[src/rtl/rle_encoder.sv]
// ---------------------------------------------------------------------------
// rle_encoder
//
// Run-length encoder feeding a downstream byte FIFO. Consecutive equal input
// bytes are collapsed into one run, which is written to the FIFO as two bytes:
// the run length (1..MAX_RUN) followed by the symbol. A run is written out
// when the symbol changes, when it would grow past MAX_RUN, or when a byte
// flagged with in_last arrives. The byte that ends a run is parked in a
// one-entry pending slot and becomes the start of the next run once the
// current run has been written.
//
// Parameters
//   MAX_RUN    longest run carried by one count byte (2..255)
//
// Ports
//   wclk       clock, all state updates on its rising edge
//   rst        synchronous active-high reset
//   in_valid   an input byte is offered
//   in_data    offered input byte
//   in_last    offered byte ends the stream and forces a flush
//   in_ready   encoder accepts the offered byte this cycle
//   fifo_full  downstream FIFO cannot take a byte this cycle
//   wr         FIFO write strobe (combinational, never high with fifo_full)
//   data_out   byte written to the FIFO when wr=1, 8'h00 otherwise
//   busy       a run is held or being emitted
// ---------------------------------------------------------------------------
module rle_encoder #(
    parameter int unsigned MAX_RUN = 255
) (
    input  logic       wclk,
    input  logic       rst,
    input  logic       in_valid,
    input  logic [7:0] in_data,
    input  logic       in_last,
    output logic       in_ready,
    input  logic       fifo_full,
    output logic       wr,
    output logic [7:0] data_out,
    output logic       busy
);

    typedef enum logic [1:0] {
        IDLE     = 2'd0,
        ACCUM    = 2'd1,
        EMIT_CNT = 2'd2,
        EMIT_SYM = 2'd3
    } state_t;

    localparam logic [7:0] MAX_CNT = 8'(MAX_RUN);

    state_t     state;
    state_t     state_nxt;

    logic [7:0] cnt;        // length of the run being held
    logic [7:0] cur_sym;    // symbol of the run being held
    logic [7:0] pend_sym;   // byte that terminated the current run
    logic       pend;       // pend_sym holds a byte still to be encoded
    logic       pend_last;  // the pending byte carried in_last

    logic       accept;
    logic       extend;

    assign accept = in_valid & in_ready;

    // Incoming byte can be folded into the held run.
    assign extend = (in_data == cur_sym) && (cnt < MAX_CNT);

    // -----------------------------------------------------------------------
    // State register
    // -----------------------------------------------------------------------
    // NOTE: sequential state is assigned with <= so every register samples
    // the pre-edge values of the others, regardless of statement order.
    always_ff @(posedge wclk) begin
        if (rst) begin
            state <= IDLE;
        end else begin
            state <= state_nxt;
        end
    end

    // -----------------------------------------------------------------------
    // Next-state logic
    // -----------------------------------------------------------------------
    // NOTE: state_nxt is given a default before the case so that every path
    // assigns it and no latch is inferred.
    always_comb begin
        state_nxt = state;
        unique case (state)
            IDLE: begin
                if (accept) begin
                    state_nxt = in_last ? EMIT_CNT : ACCUM;
                end
            end
            ACCUM: begin
                if (accept) begin
                    // A terminating byte always flushes; a matching byte only
                    // flushes when it also ends the stream.
                    if (extend) begin
                        state_nxt = in_last ? EMIT_CNT : ACCUM;
                    end else begin
                        state_nxt = EMIT_CNT;
                    end
                end
            end
            EMIT_CNT: begin
                if (wr) begin
                    state_nxt = EMIT_SYM;
                end
            end
            EMIT_SYM: begin
                if (wr) begin
                    if (pend) begin
                        state_nxt = pend_last ? EMIT_CNT : ACCUM;
                    end else begin
                        state_nxt = IDLE;
                    end
                end
            end
            default: state_nxt = IDLE;
        endcase
    end

    // -----------------------------------------------------------------------
    // Output logic. Everything is forced quiet while rst is high so a held
    // run never leaks a write during reset.
    // -----------------------------------------------------------------------
    always_comb begin
        in_ready = 1'b0;
        wr       = 1'b0;
        data_out = 8'h00;
        busy     = 1'b0;
        if (!rst) begin
            busy = (state != IDLE);
            unique case (state)
                IDLE, ACCUM: begin
                    in_ready = 1'b1;
                end
                EMIT_CNT: begin
                    wr       = ~fifo_full;
                    data_out = cnt;
                end
                EMIT_SYM: begin
                    wr       = ~fifo_full;
                    data_out = cur_sym;
                end
                default: ;
            endcase
        end
    end

    // -----------------------------------------------------------------------
    // Run datapath
    // -----------------------------------------------------------------------
    always_ff @(posedge wclk) begin
        if (rst) begin
            cnt       <= 8'd0;
            cur_sym   <= 8'd0;
            pend_sym  <= 8'd0;
            pend      <= 1'b0;
            pend_last <= 1'b0;
        end else begin
            unique case (state)
                IDLE: begin
                    if (accept) begin
                        cur_sym <= in_data;
                        cnt     <= 8'd1;
                    end
                end
                ACCUM: begin
                    if (accept) begin
                        if (extend) begin
                            cnt <= cnt + 8'd1;
                        end else begin
                            // cnt is left alone: it is the count still to be
                            // written for the run being closed.
                            pend_sym  <= in_data;
                            pend      <= 1'b1;
                            pend_last <= in_last;
                        end
                    end
                end
                EMIT_SYM: begin
                    if (wr && pend) begin
                        cur_sym <= pend_sym;
                        cnt     <= 8'd1;
                        pend    <= 1'b0;
                    end
                end
                default: ;
            endcase
        end
    end

endmodule
[config.mk]
export PLATFORM = asap7
export DESIGN_NAME = rle_encoder
export DESIGN_NICKNAME = d
export VERILOG_FILES = /design/src/rtl/rle_encoder.sv
export SDC_FILE = /design/constraint.sdc
export NUM_CORES = 1
export LEC_CHECK = 0
export ABC_CLOCK_PERIOD_IN_PS = 415
export BUFFER_PORTS_ARGS = -buffer_cell BUFx3_ASAP7_75t_R
export CAP_MARGIN = 10
export CORE_MARGIN = 0.5
export CORE_UTILIZATION = 55
export CORNER = TC
export DETAILED_ROUTE_END_ITERATION = 7
export GPL_TIMING_DRIVEN = 0
export PLACE_DENSITY = 0.86
export SLEW_MARGIN = 30
export SYNTH_ARGS = -nofsm -noshare
export SYNTH_HDL_FRONTEND = slang
export SYNTH_SLANG_ARGS = --single-unit
export TNS_END_PERCENT = 1
[constraint.sdc]
# times in ps, capacitances in fF
create_clock -name wclk -period 415 [get_ports wclk]
set_input_delay 83 -clock wclk [delete_from_list [all_inputs] [get_ports wclk]]
set_output_delay 83 -clock wclk [all_outputs]
set_load 5 [all_outputs]
Word-level counts from Yosys, hierarchy flattened
Cells that the tools add are included.
Word-level totals
  bits in registers: 28
  bits of input ports: 13
  output and inout port bits: 11
Cells by class
  $add $sub $neg: 1
  magnitude comparators: 1
  equal/unequal tests: 11
  muxes and demuxes: 28
  bitwise gates (word level): 3
  reduce and logical (&&, ||, !) cells: 14
Operators with widths (count)
  8-bit 2-to-1 mux: 7
  8-bit case mux with 2 select lines: 2
  8-bit case mux with 3 select lines: 1
  2-bit 2-to-1 mux: 8
  2-bit != test (second input constant): 7
  8-bit by 1-bit adder with 8-bit output (second input constant): 1
  8-bit equality test: 1
  8-bit < comparator (second input constant): 1
  1-bit 2-to-1 mux: 8
  2-bit case mux with 4 select lines: 1
  4-bit AND reduction: 2
  3-bit AND reduction: 2
  2-bit nonzero test: 3
  5-bit AND reduction: 1
  2-bit equality test (second input constant): 2
  2-bit OR reduction: 2
  3-bit nonzero test: 1
  2-bit by 1-bit equality test with 1-bit output (second input constant): 1
  1-bit logical AND: 2
  2-bit zero test: 1
  1-bit inverter: 2
  1-bit case mux with 2 select lines: 1
  1-bit AND: 1

Longest topological paths before layout
Gate-level depths: netlist (run 1).
  depth in word-level cells: 7
  gate-level depth with buffers: 8
  mapped depth without buffers: 5

Worst setup path after synthesis (run 1)
OpenSTA, ideal clock, no wires.
  path type: input to register
  start: input rst
  end: register pend_last
  arrival: 285.8 ps
  data required time: 394.9 ps
  path slack: 109.1 ps
  stages on the path: 8
  path buffers: 3
  cells stage by stage: BUFx3 -> INVx1 -> AND3x1 -> BUFx3 -> OA31x2 -> BUFx3 -> AO21x1 -> OA211x2
On the way
  word-level cells in the longest chain between the ends: 3
Ends and longest elaborated chain
  start, declared: RTL line 31  | input logic rst,
  1-bit 2-to-1 mux: RTL line 132  | if (!rst) begin
  1-bit AND: RTL line 63  | assign accept = in_valid & in_ready;
  3-bit AND reduction (no source line)
  end signal, assigned: RTL line 178  | pend_last <= in_last;
  end, declared: RTL line 58  | logic pend_last;
Parallel ways exist; a longest one is shown, timed or not.
A chain may end at the register's enable or synchronous reset.

Final worst setup path (run 1)
  start: register state[0]
  end: output data_out[6]
On the way
  word-level cells in the longest chain between the ends: 3
  elaborated cells between the ends (all ways): 4
Ends and longest elaborated chain
  start, declared: RTL line 51  | state_t state;
  start signal, assigned: RTL line 77  | state <= state_nxt;
  2-bit equality test: RTL line 134  | unique case (state)
  8-bit case mux with 2 select lines (*): RTL line 134
  8-bit 2-to-1 mux (*): RTL line 132
  end, declared: RTL line 38  | output logic [7:0] data_out,
Mark *: on every way between the ends. The rest lies on a longest branch, timed or not.

==> results.txt, run 1 <==
----------------------------------------------------
[Critical path]
  Worst setup SP type ... flip-flop
  Origin of the critical flop-to-flop path ... state[0]
  Arrival time reported for the critical path endpoint ... 302 ps
  Crit path required time ... 332 ps
  Sequence of cells on the critical path ... INVx1 > BUFx3 > BUFx2 > NAND2x1 > OA211x2 > BUFx3
  CP Class ... reg -> out
  Terminus of the critical flop-to-flop path ... cur_sym[1]
  Register-to-register setup slack ... 105 ps
  Slowest cell on crit path ... DFFHQNx1_ASAP7_75t_R
  Type of element capturing the critical path ... output port
  CP Launch Point ... state[0]
  Worst-path maximum fanout ... 10
  Most prevalent standard cell on the critical path ... BUFx3_ASAP7_75t_R
  Number of cells on the worst reg-to-reg path ... 7
  Max incr delay on CP ... 80 ps

[Timing]
  Final TNS setup ... 0 ps
  Final Skew ... 5.498 ps
  Slew Limit Headroom ... 0.8197
  Worst Max-Slew Pin Slew ... 57.71 ps
  Share of the cycle needed by the critical path after routing ... 0.9282
  Maximum operating frequency ... 2596 MHz
  Period minus WS final ... 385.2 ps
  Final setup violating endpoints ... 0
  RSZ-0062 raised after global routing ... false
  Final-report hold violation count ... 0
  Max-slew violation count ... 0
  Crit path setup slack, layout ... 29.81 ps

[Detailed routing]
  M4 WL ... 40 um
  Total wirelength of the detailed-routed design ... 481 um
  Initial DRC Count ... 43
  Post-detailed-route via-to-cell ratio ... 7.004
  M2 routed wirelength after detailed routing ... 186 um
  Detailed-route via count ... 1933
  Length of routed M3 wiring ... 248 um
  Routed wirelength normalized by instance count ... 1.743 um
  Remaining DRCs ... 0
  Detailed-routing iteration count for the pre-antenna-repair pass ... 4
  Post-route ant nets ... 0

[CTS]
  Root Driver ... BUFx2_ASAP7_75t_R
  Number of buffers inserted during clock tree synthesis ... 3
  Buffers inserted during post-CTS setup optimization ... 0
  Clock tree from TritonCTS ... done
  Clock Sinks ... 28
  Post-cts resize count ... 0
  Max Buffers Root-to-Sink ... 2
  Deepest level of the CTS H-tree ... 1
  Cts hold-fix bufs ... 0
  Insertion delay to the later sink of the worst-skew pair ... 54 ps
  CTS clk-pin slew, worst paths ... 49 ps

[GRT]
  Vias in the first global route ... 1786
  Largest net degree at the start of global routing ... 17
  Global-route wire length before repair ... 782 um
  Total overflow reported by the global router ... 0
  Total global routing track utilization ... 0.1032

[Worst hold path]
  Worst Hold End ... pend
  Hold Crit Start ... fifo_full
  Cells on Worst Hold Path ... 3
  Worst hold path class ... in -> reg

[Layout]
  Final instance area ... 29.34 um2
  Share of layout cells above drive strength 1 ... 0.3451
  Highest-count cells in the layout ignoring fill and taps ... 28 x DFFHQNx1_ASAP7_75t_R, 27 x BUFx3_ASAP7_75t_R, 27 x OA211x2_ASAP7_75t_R, 26 x NAND2x1_ASAP7_75t_R, 22 x INVx1_ASAP7_75t_R
  N_diodes ... 0
  Leading cell type in the layout, fill and taps excluded ... DFFHQNx1_ASAP7_75t_R
  P&R area growth vs syn ... 14.32%
  Nets ... 240

[Floorplanning]
  Total I/O pin count ... 24
  Initial core utilization ... 0.5632
  Die height ... 7.830 um
  Number of placement rows ... 25
  Die footprint ... 61.31 um2
  Die X-Extent ... 7.830 um
  Area of the core ... 45.56 um2

[Synthesis]
  Distinct cell type count after synthesis ... 26
  Synth area leader ... DFFHQNx1_ASAP7_75t_R
  Share of synthesized area occupied by flip-flops and latches ... 0.3182
  Top cells by area, synth ... DFFHQNx1_ASAP7_75t_R 32%, OA211x2_ASAP7_75t_R 12%, NAND2x1_ASAP7_75t_R 8.9%
  Ys Warns ... 1
  Number of cells produced by synthesis ... 200
  Number of synthesized register bits ... 28
  Synth top area share ... 0.3182
  Net count of the mapped netlist ... 213
  Per-instance average area after synthesis ... 0.1283 um2
  Cell area after synthesis ... 25.66 um2

[Pwr]
  Reported net switching power ... 0.06004 mW
  Part of the total power dissipated in combinational logic ... 0.289
  Clock network power share ... 0.191
  Switching share of power ... 0.3359
  Proportion of power drawn by flip-flops and latches ... 0.520
  Cell-internal power ... 0.1187 mW
  Worst voltage drop across the vdd grid ... 1.444 mV
  P_leak ... 25.83 nW
  Pwr dens ... 6093 nW/um2

[Run status]
  Run status ... complete, no violations

[Place]
  Pre-CTS setup slack ... 87.43 ps
  Cell Area, Placed ... 29.04 um2
  Post-detail-place hpwl ... 359.9 um
  Port bufs ... 22
  Final weighted congestion in routability-driven placement ... 0.4915

[Job]
  Max-cap check violation count ... 0

----------------------------------------------------
## state kept, by name, summed over array words and instances, names as in the netlist
name / cells
cnt: 8
cur_sym: 8
pend: 1
pend_last: 1
pend_sym: 8
state: 2
## power by group through the flow
stage	clock [mW]	combinational, mW	sequential [mW]
after floorplan	0	0.0407	0.0958
after global placement	0	0.0511	0.0965
after detailed placement	0	0.0515	0.0966
after CTS	0.0340	0.0517	0.0928
after global routing	0.0360	0.0539	0.0934
final	0.0342	0.0517	0.0929
## cells in the mapped netlist
cell / n
AOI22x1_ASAP7_75t_R: 1
DFFHQNx1_ASAP7_75t_R: 28
INVx1_ASAP7_75t_R: 22
OR5x2_ASAP7_75t_R: 1
AOI21x1_ASAP7_75t_R: 2
AO221x1_ASAP7_75t_R: 2
AND3x1_ASAP7_75t_R: 4
OA21x2_ASAP7_75t_R: 2
BUFx6f_ASAP7_75t_R: 1
OA31x2_ASAP7_75t_R: 1
BUFx2_ASAP7_75t_R: 8
OA211x2_ASAP7_75t_R: 27
NOR2x1_ASAP7_75t_R: 5
NAND2x1_ASAP7_75t_R: 26
XNOR2x1_ASAP7_75t_R: 8
BUFx3_ASAP7_75t_R: 5
NAND3x1_ASAP7_75t_R: 3
NOR3x1_ASAP7_75t_R: 1
OR2x2_ASAP7_75t_R: 2
AOI211x1_ASAP7_75t_R: 10
OR3x1_ASAP7_75t_R: 6
AO21x1_ASAP7_75t_R: 13
AND2x2_ASAP7_75t_R: 5
OAI21x1_ASAP7_75t_R: 4
OR5x1_ASAP7_75t_R: 5
OR4x1_ASAP7_75t_R: 8
## per-stage QoR
stage / hold slack, ps / util / cells / power, mW
after global placement: 58.01 / 0.6374 / 272 / 0.1476
after CTS: 46.06 / 0.6438 / 276 / 0.1785
after global routing: 46.44 / 0.6438 / 276 / 0.1833
after floorplan: 55.39 / - / 200 / 0.1365
after detailed placement: 58.77 / 0.6374 / 272 / 0.1482
final: 46.81 / 0.6438 / 276 / 0.1787
## worst max path at each step
| stage | endpoint | slack [ps] | depth (start not counted) |
|---|---|---|---|
| 2_1_floorplan | pend_last | 109 | 8 |
| 6_report | data_out[6] | 30 | 6 |
| 4_1_cts | data_out[6] | 34 | 6 |
| 3_3_place_gp | pend_last | 88 | 8 |
| 5_1_grt | data_out[6] | 20 | 6 |
| 3_5_place_dp | pend_sym[5] | 87 | 8 |
## routing by layer
| layer | up-vias | part of all wire | track usage |
|---|---|---|---|
| M2 | 1034 | 0.39 | 0.2391 |
| M4 | 12 | 0.083 | 0.01615 |
| M3 | 128 | 0.52 | 0.2188 |
| M1 | 759 | - | - |
| M6 | 0 | 0 | 0 |
| M7 | - | 0 | 0 |
| M5 | 0 | 0.010 | 0.02134 |
## logic make-up (layout without fill, tap and decap cells)
group,count (synthesis),in the layout,share of synthesized area
buffers and inverters,36,62,0.08295
XOR/XNOR,8,8,0.05455
flip-flops,28,28,0.3182
AO/OA/AOI/OAI,62,62,0.2960
AND/OR/NAND/NOR,66,66,0.2483
## area by class of cell
class / count / area, um2
inverters: 22 / 0.9623
clock buffers: 3 / 0.2187
clock inverters: 1 / 0.07290
repair buffers: 22 / 1.925
multi-input cells: 136 / 15.37
flip-flops and latches: 28 / 8.165
well taps: 50 / 1.458
plain buffers: 14 / 1.166
fillers: 263 / 16.23
## critical path: cells and delay by family (launching register included)
kind                   cells  cell delay, ps
flip-flops                 1              80
AND/OR/NAND/NOR            1              11
AO/OA/AOI/OAI              1              38
buffers and inverters      4             116
No activity file was read; power rests on OpenSTA's default activity.
==> inputs of run 2 (changes only) <==
Settings changed: PLACE_DENSITY 0.86 to 0.87.
==> run 2 against run 1 <==
  * Maximum frequency is 0.45% higher
  * Clock-buffer cell count stayed put
  * Utilization stayed put
  * Worst hold slack better by 0.97 ps
  * Critical endpoint unchanged
  * Largest cell class unchanged
==> results.txt, run 2 (same netlist as run 1, synthesis figures left out) <==
----------------------------------------------------
[Run status]
  Run status ... complete, no violations

[CTS]
  Max Buffers Root-to-Sink ... 2 (unchanged)
  Cts hold-fix bufs ... 0 (unchanged)
  Clock Sinks ... 28 (unchanged)
  Root Driver ... BUFx2_ASAP7_75t_R
  Post-cts resize count ... 0 (unchanged)
  Clock tree from TritonCTS ... done
  Insertion delay to the later sink of the worst-skew pair ... 55 ps (about the same)
  Number of buffers inserted during clock tree synthesis ... 3 (unchanged)
  CTS clk-pin slew, worst paths ... 50 ps (about the same)
  Deepest level of the CTS H-tree ... 1 (unchanged)
  Buffers inserted during post-CTS setup optimization ... 0 (unchanged)

[Detailed routing]
  Detailed-route via count ... 1912 (-1.1%)
  Post-detailed-route via-to-cell ratio ... 6.928 (-1.1%)
  Routed wirelength normalized by instance count ... 1.743 um (unchanged)
  Length of routed M3 wiring ... 249 um (+0.40%)
  Total wirelength of the detailed-routed design ... 481 um (unchanged)
  Remaining DRCs ... 0 (unchanged)
  M4 WL ... 39 um (-2.5%)
  Detailed-routing iteration count for the pre-antenna-repair pass ... 3 (-1)
  Post-route ant nets ... 0 (unchanged)
  M2 routed wirelength after detailed routing ... 183 um (-1.6%)
  Initial DRC Count ... 29 (-33%)

[Critical path]
  Sequence of cells on the critical path ... INVx1 > BUFx3 > BUFx2 > NAND2x1 > OA211x2 > BUFx3
  Worst setup SP type ... flip-flop
  Max incr delay on CP ... 78 ps (-2 ps)
  Arrival time reported for the critical path endpoint ... 300 ps (-2 ps)
  CP Class ... reg -> out
  Most prevalent standard cell on the critical path ... BUFx3_ASAP7_75t_R
  Type of element capturing the critical path ... output port
  Crit path required time ... 332 ps (about the same)
  Worst-path maximum fanout ... 10 (unchanged)
  Slowest cell on crit path ... DFFHQNx1_ASAP7_75t_R

[Floorplanning]
  Number of placement rows ... 25 (unchanged)
  Die X-Extent ... 7.830 um (unchanged)
  Total I/O pin count ... 24 (unchanged)
  Initial core utilization ... 0.5632 (unchanged)
  Die height ... 7.830 um (unchanged)
  Area of the core ... 45.56 um2 (unchanged)
  Die footprint ... 61.31 um2 (unchanged)

[Timing]
  Slew Limit Headroom ... 0.8122 (-0.007494)
  Share of the cycle needed by the critical path after routing ... 0.9240 (-0.004115)
  Final TNS setup ... 0 ps (unchanged)
  Worst Max-Slew Pin Slew ... 60.11 ps (+2.398 ps)
  Period minus WS final ... 383.5 ps (-1.708 ps)
  RSZ-0062 raised after global routing ... false
  Final Skew ... 6.357 ps (+0.8596 ps)
  Maximum operating frequency ... 2608 MHz (+0.45%)
  Final setup violating endpoints ... 0 (unchanged)
  Max-slew violation count ... 0 (unchanged)
  Worst hold slack after final layout ... 47.78 ps (+0.9741 ps)
  Final-report hold violation count ... 0 (unchanged)

[GRT]
  Global-route M2 utilization ... 0.2391 (about the same)
  Vias in the first global route ... 1838 (+2.9%)
  M4 track utilization from global routing ... 0.01756 (+0.001404)
  M3 demand-to-capacity share in global routing ... 0.2210 (+0.002161)
  Global-route wire length before repair ... 791 um (+1.2%)
  Largest net degree at the start of global routing ... 17 (unchanged)
  Busiest layer in global routing ... M2
  Total global routing track utilization ... 0.1048 (+0.001552)
  Total overflow reported by the global router ... 0 (unchanged)

[Layout]
  Multi-input gate area ... 15.37 um2 (unchanged)
  P&R area growth vs syn ... 14.32% (unchanged)
  N_diodes ... 0 (unchanged)
  Largest regs ... cnt (8), cur_sym (8), pend_sym (8)
  Leading cell type in the layout, fill and taps excluded ... DFFHQNx1_ASAP7_75t_R
  Highest-count cells in the layout ignoring fill and taps ... 28 x DFFHQNx1_ASAP7_75t_R, 27 x BUFx3_ASAP7_75t_R, 27 x OA211x2_ASAP7_75t_R, 26 x NAND2x1_ASAP7_75t_R, 22 x INVx1_ASAP7_75t_R
  Fill cell total of the finished layout ... 231 (-12%)
  Area used by sequential logic in the layout ... 8.165 um2 (unchanged)
  Share of layout cells above drive strength 1 ... 0.3451 (unchanged)
  Nets ... 240 (unchanged)

[Worst hold path]
  Worst hold path class ... in -> reg

[Pwr]
  Pwr dens ... 6104 nW/um2 (+0.18%)
  P_leak ... 25.83 nW (unchanged)
  Worst voltage drop across the vdd grid ... 1.428 mV (-1.1%)

[Job]
  Max-cap check violation count ... 0 (unchanged)

[Place]
  Port bufs ... 22 (unchanged)
  Final weighted congestion in routability-driven placement ... 0.5111 (+4.0%)
  Post-detail-place hpwl ... 365.3 um (+1.5%)

----------------------------------------------------
run 2: cell counts in the layout (fill, tap and decap cells not counted):
No cell type changed its count.
run 2: path summary, 6_finish.rpt:
path / startpoint / endpoint / slack (ps) / cells past startpoint
worst max-delay path: state[0] / data_out[6] / 32 / 6
worst min-delay path: fifo_full / pend / 48 / 3
worst max register to register: state[0] / cur_sym[1] / 108 / 7
worst min register to register: cnt[5] / cnt[5] / 58 / 1
run 2: layout make-up:
| class | count | area share |
|---|---|---|
| multi-input cells | 136 | 0.5239 |
| flip-flops and latches | 28 | 0.2783 |
| repair buffers | 22 | 0.06561 |
| well taps | 50 | 0.04970 |
| plain buffers | 14 | 0.03976 |
| inverters | 22 | 0.03280 |
| clock buffers | 3 | 0.007455 |
| clock inverters | 1 | 0.002485 |
run 2: layer usage:
| metal | vias up | share of wire |
|---|---|---|
| M3 | 104 | 0.52 |
| M2 | 1034 | 0.38 |
| M6 | 0 | 0 |
| M7 | - | 0 |
| M4 | 15 | 0.081 |
| M5 | 0 | 0.019 |
| M1 | 759 | - |
run 2: report_power, final:
group          switching [mW]  internal [mW]
sequential            0.00611         0.0868
clock                  0.0259        0.00864
combinational          0.0283         0.0233
run 2: critical path: cells and delay by family (launching register included):
family,cells,cell delay [ps]
AOI/OAI and AO/OA,1,39
and+or+nand+nor,1,11
DFF,1,78
buffers and inverters,4,115
run 2: per-stage QoR:
step | cells | total power, mW | util | setup slack (ps) | instance area (um2)
after global routing | 276 | 0.1833 | 0.6438 | 19.72 | 29.34
after global placement | 272 | 0.1475 | 0.6374 | 86.47 | 29.04
final | 276 | 0.1791 | 0.6438 | 31.52 | 29.34
after detailed placement | 272 | 0.1482 | 0.6374 | 86.11 | 29.04
after floorplan | 200 | 0.1365 | - | 109.1 | 25.66
after CTS | 276 | 0.1785 | 0.6438 | 32.31 | 29.34
==> inputs of run 3 (changes only) <==
Settings changed: CORE_UTILIZATION 55 to 45, PLACE_DENSITY 0.87 to 0.75, REMOVE_ABC_BUFFERS set to 1, SLEW_MARGIN 30 to unset.
==> run 3 against run 2 <==
  * Maximum frequency shrank 3.3%
  * Worst setup slack lost 13 ps
  * First-iteration DRC count increased by 34%
  * Critical path depth is 1 lower
  * Utilization fell by 12 points
  * Combinational power fell by 9.9%
==> results.txt, run 3 (same netlist as run 1, synthesis figures left out) <==
----------------------------------------------------
[Detailed routing]
  Total wirelength of the detailed-routed design ... 461 um (-4.2%)
  Remaining DRCs ... 0 (unchanged)
  Routed wirelength normalized by instance count ... 1.727 um (-0.93%)
  Detailed-route via count ... 1873 (-2.0%)
  Post-detailed-route via-to-cell ratio ... 7.015 (+1.3%)
  Post-route ant nets ... 0 (unchanged)
  Initial DRC Count ... 39 (+34%)
  Detailed-routing iteration count for the pre-antenna-repair pass ... 3 (unchanged)

[Timing]
  Maximum operating frequency ... 2521 MHz (-3.3%)
  Slew Limit Headroom ... 0.5099 (-0.3022)
  Share of the cycle needed by the critical path after routing ... 0.9557 (+0.03164)
  Period minus WS final ... 396.6 ps (+13.13 ps)
  Crit path setup slack, layout ... 18.39 ps (-13.13 ps)
  Worst Max-Slew Pin Slew ... 156.8 ps (+96.71 ps)
  Max-slew violation count ... 0 (unchanged)
  Final-report hold violation count ... 0 (unchanged)
  Final Skew ... 5.858 ps (-0.4995 ps)
  Worst hold slack after final layout ... 44.94 ps (-2.841 ps)
  Final setup violating endpoints ... 0 (unchanged)
  RSZ-0062 raised after global routing ... false

[Floorplanning]
  Number of placement rows ... 27 (+8.0%)
  Die X-Extent ... 8.551 um (+9.2%)
  Die height ... 8.551 um (+9.2%)
  Area of the core ... 54.72 um2 (+20%)
  Die footprint ... 73.12 um2 (+19%)
  Total I/O pin count ... 24 (unchanged)
  Initial core utilization ... 0.4690 (-0.09425)

[Layout]
  Nets ... 227 (-5.4%)
  Fill cell total of the finished layout ... 300 (+30%)
  Final instance area ... 28.42 um2 (-3.1%)
  P&R area growth vs syn ... 10.74%
  Share of the core filled with cells ... 0.5193 (-0.1245)
  Leading cell type in the layout, fill and taps excluded ... DFFHQNx1_ASAP7_75t_R
  Highest-count cells in the layout ignoring fill and taps ... 28 x DFFHQNx1_ASAP7_75t_R, 27 x OA211x2_ASAP7_75t_R, 26 x NAND2x1_ASAP7_75t_R, 23 x BUFx3_ASAP7_75t_R, 22 x INVx1_ASAP7_75t_R
  Share of layout cells above drive strength 1 ... 0.3052 (-0.03997)
  N_diodes ... 0 (unchanged)
  Largest regs ... cnt (8), cur_sym (8), pend_sym (8)

[CTS]
  CTS clk-pin slew, worst paths ... 51 ps (about the same)
  Root Driver ... BUFx2_ASAP7_75t_R
  Insertion delay to the later sink of the worst-skew pair ... 54 ps (about the same)
  Deepest level of the CTS H-tree ... 1 (unchanged)
  Clock tree from TritonCTS ... done
  Max Buffers Root-to-Sink ... 2 (unchanged)
  Number of buffers inserted during clock tree synthesis ... 3 (unchanged)
  Cts hold-fix bufs ... 0 (unchanged)
  Buffers inserted during post-CTS setup optimization ... 0 (unchanged)
  Post-cts resize count ... 0 (unchanged)
  Clock Sinks ... 28 (unchanged)

[Pwr]
  Switching share of power ... 0.3296 (-0.007398)
  Worst voltage drop across the vdd grid ... 1.537 mV (+7.7%)
  Proportion of power drawn by flip-flops and latches ... 0.529 (+0.010)
  Part of the total power dissipated in combinational logic ... 0.262 (-0.026)
  P_leak ... 24.03 nW (-7.0%)
  Reported net switching power ... 0.05868 mW (-2.7%)
  Cell-internal power ... 0.1194 mW (+0.55%)
  Pwr dens ... 6266 nW/um2 (+2.7%)
  Total power consumption of the routed design ... 0.1781 mW (-0.56%)
  Clock network power share ... 0.209 (+0.016)

[Critical path]
  Number of cells on the worst reg-to-reg path ... 5 (-2)
  Register-to-register setup slack ... 18 ps (-89 ps)
  Terminus of the critical flop-to-flop path ... state[0]
  Critical Path End ... state[0]
  Arrival time reported for the critical path endpoint ... 458 ps (+158 ps)
  Worst setup SP type ... flip-flop
  Crit path required time ... 477 ps (+145 ps)
  Worst-path maximum fanout ... 20 (+10)
  Type of element capturing the critical path ... flip-flop
  CP Class ... reg -> reg
  CP Launch Point ... state[0]
  Origin of the critical flop-to-flop path ... state[0]

[Place]
  Pre-CTS setup slack ... -1.716 ps (-87.82 ps)
  Port bufs ... 23 (+4.5%)
  Final weighted congestion in routability-driven placement ... 0.4843 (-5.2%)
  Cell Area, Placed ... 28.08 um2 (-3.3%)
  Post-detail-place hpwl ... 318.9 um (-13%)

[GRT]
  Global-route wire length before repair ... 772 um (-2.4%)
  Vias in the first global route ... 1685 (-8.3%)
  Total global routing track utilization ... 0.08097 (-0.02382)
  Largest net degree at the start of global routing ... 21 (+4)
  Total overflow reported by the global router ... 0 (unchanged)

[Worst hold path]
  Worst hold path class ... in -> reg

[Run status]
  Run status ... complete, no violations

[Job]
  Max-cap check violation count ... 0 (unchanged)

----------------------------------------------------
[run 3: cell types whose count changed in the layout (fill, tap and decap cells not counted), sizes merged]
cell	delta
INV	-1
BUF	-12
[run 3: layout make-up]
cell class / instances / area (um2) / share of cell area
Tap cell: 54 / 1.575 / 0.05541
Inverter: 22 / 0.9623 / 0.03386
Clock buffer: 4 / 0.3353 / 0.01180
Sequential cell: 28 / 8.165 / 0.2873
Timing Repair Buffer: 23 / 2.012 / 0.07081
Multi-Input combinational cell: 136 / 15.37 / 0.5408
[run 3: power by group through the flow]
stage | registers [mW] | clock network (mW) | logic (mW)
after floorplan | 0.0970 | 0 | 0.0350
after global placement | 0.0979 | 0 | 0.0463
after detailed placement | 0.0981 | 0 | 0.0464
after CTS | 0.0943 | 0.0376 | 0.0466
after global routing | 0.0949 | 0.0400 | 0.0488
final | 0.0942 | 0.0373 | 0.0466
[run 3: how the worst min path moves through the flow]
stage | start | to | slack (ps) | depth (start not counted)
2_1_floorplan | cnt[5] | cnt[5] | 55 | 1
3_3_place_gp | cnt[5] | cnt[5] | 58 | 1
3_5_place_dp | cnt[5] | cnt[5] | 59 | 1
4_1_cts | fifo_full | pend | 46 | 3
5_1_grt | fifo_full | pend | 44 | 3
6_report | fifo_full | pend | 45 | 3
[run 3: through the flow]
step	instances	setup TNS, ps
6_report	267	0
3_5_place_dp	263	-1.716
5_1_grt	267	0
3_3_place_gp	263	-0.2302
4_1_cts	267	0
2_1_floorplan	186	0
[run 3: routing by layer]
layer	routed length (um)	part of all wire	GRT usage
M2	197	0.43	0.2030
M3	223	0.48	0.1507
M4	27	0.059	0.01539
M5	13	0.028	0.02415
M6	0	0	0
M7	0	0	0
[run 3: worst max-delay path, stage by stage (launching register included)]
cell and delay [ps]:
DFFHQNx1_ASAP7_75t_R 78, INVx1_ASAP7_75t_R 83, AND3x1_ASAP7_75t_R 70, OA31x2_ASAP7_75t_R 65, NAND2x1_ASAP7_75t_R 46, OA211x2_ASAP7_75t_R 57
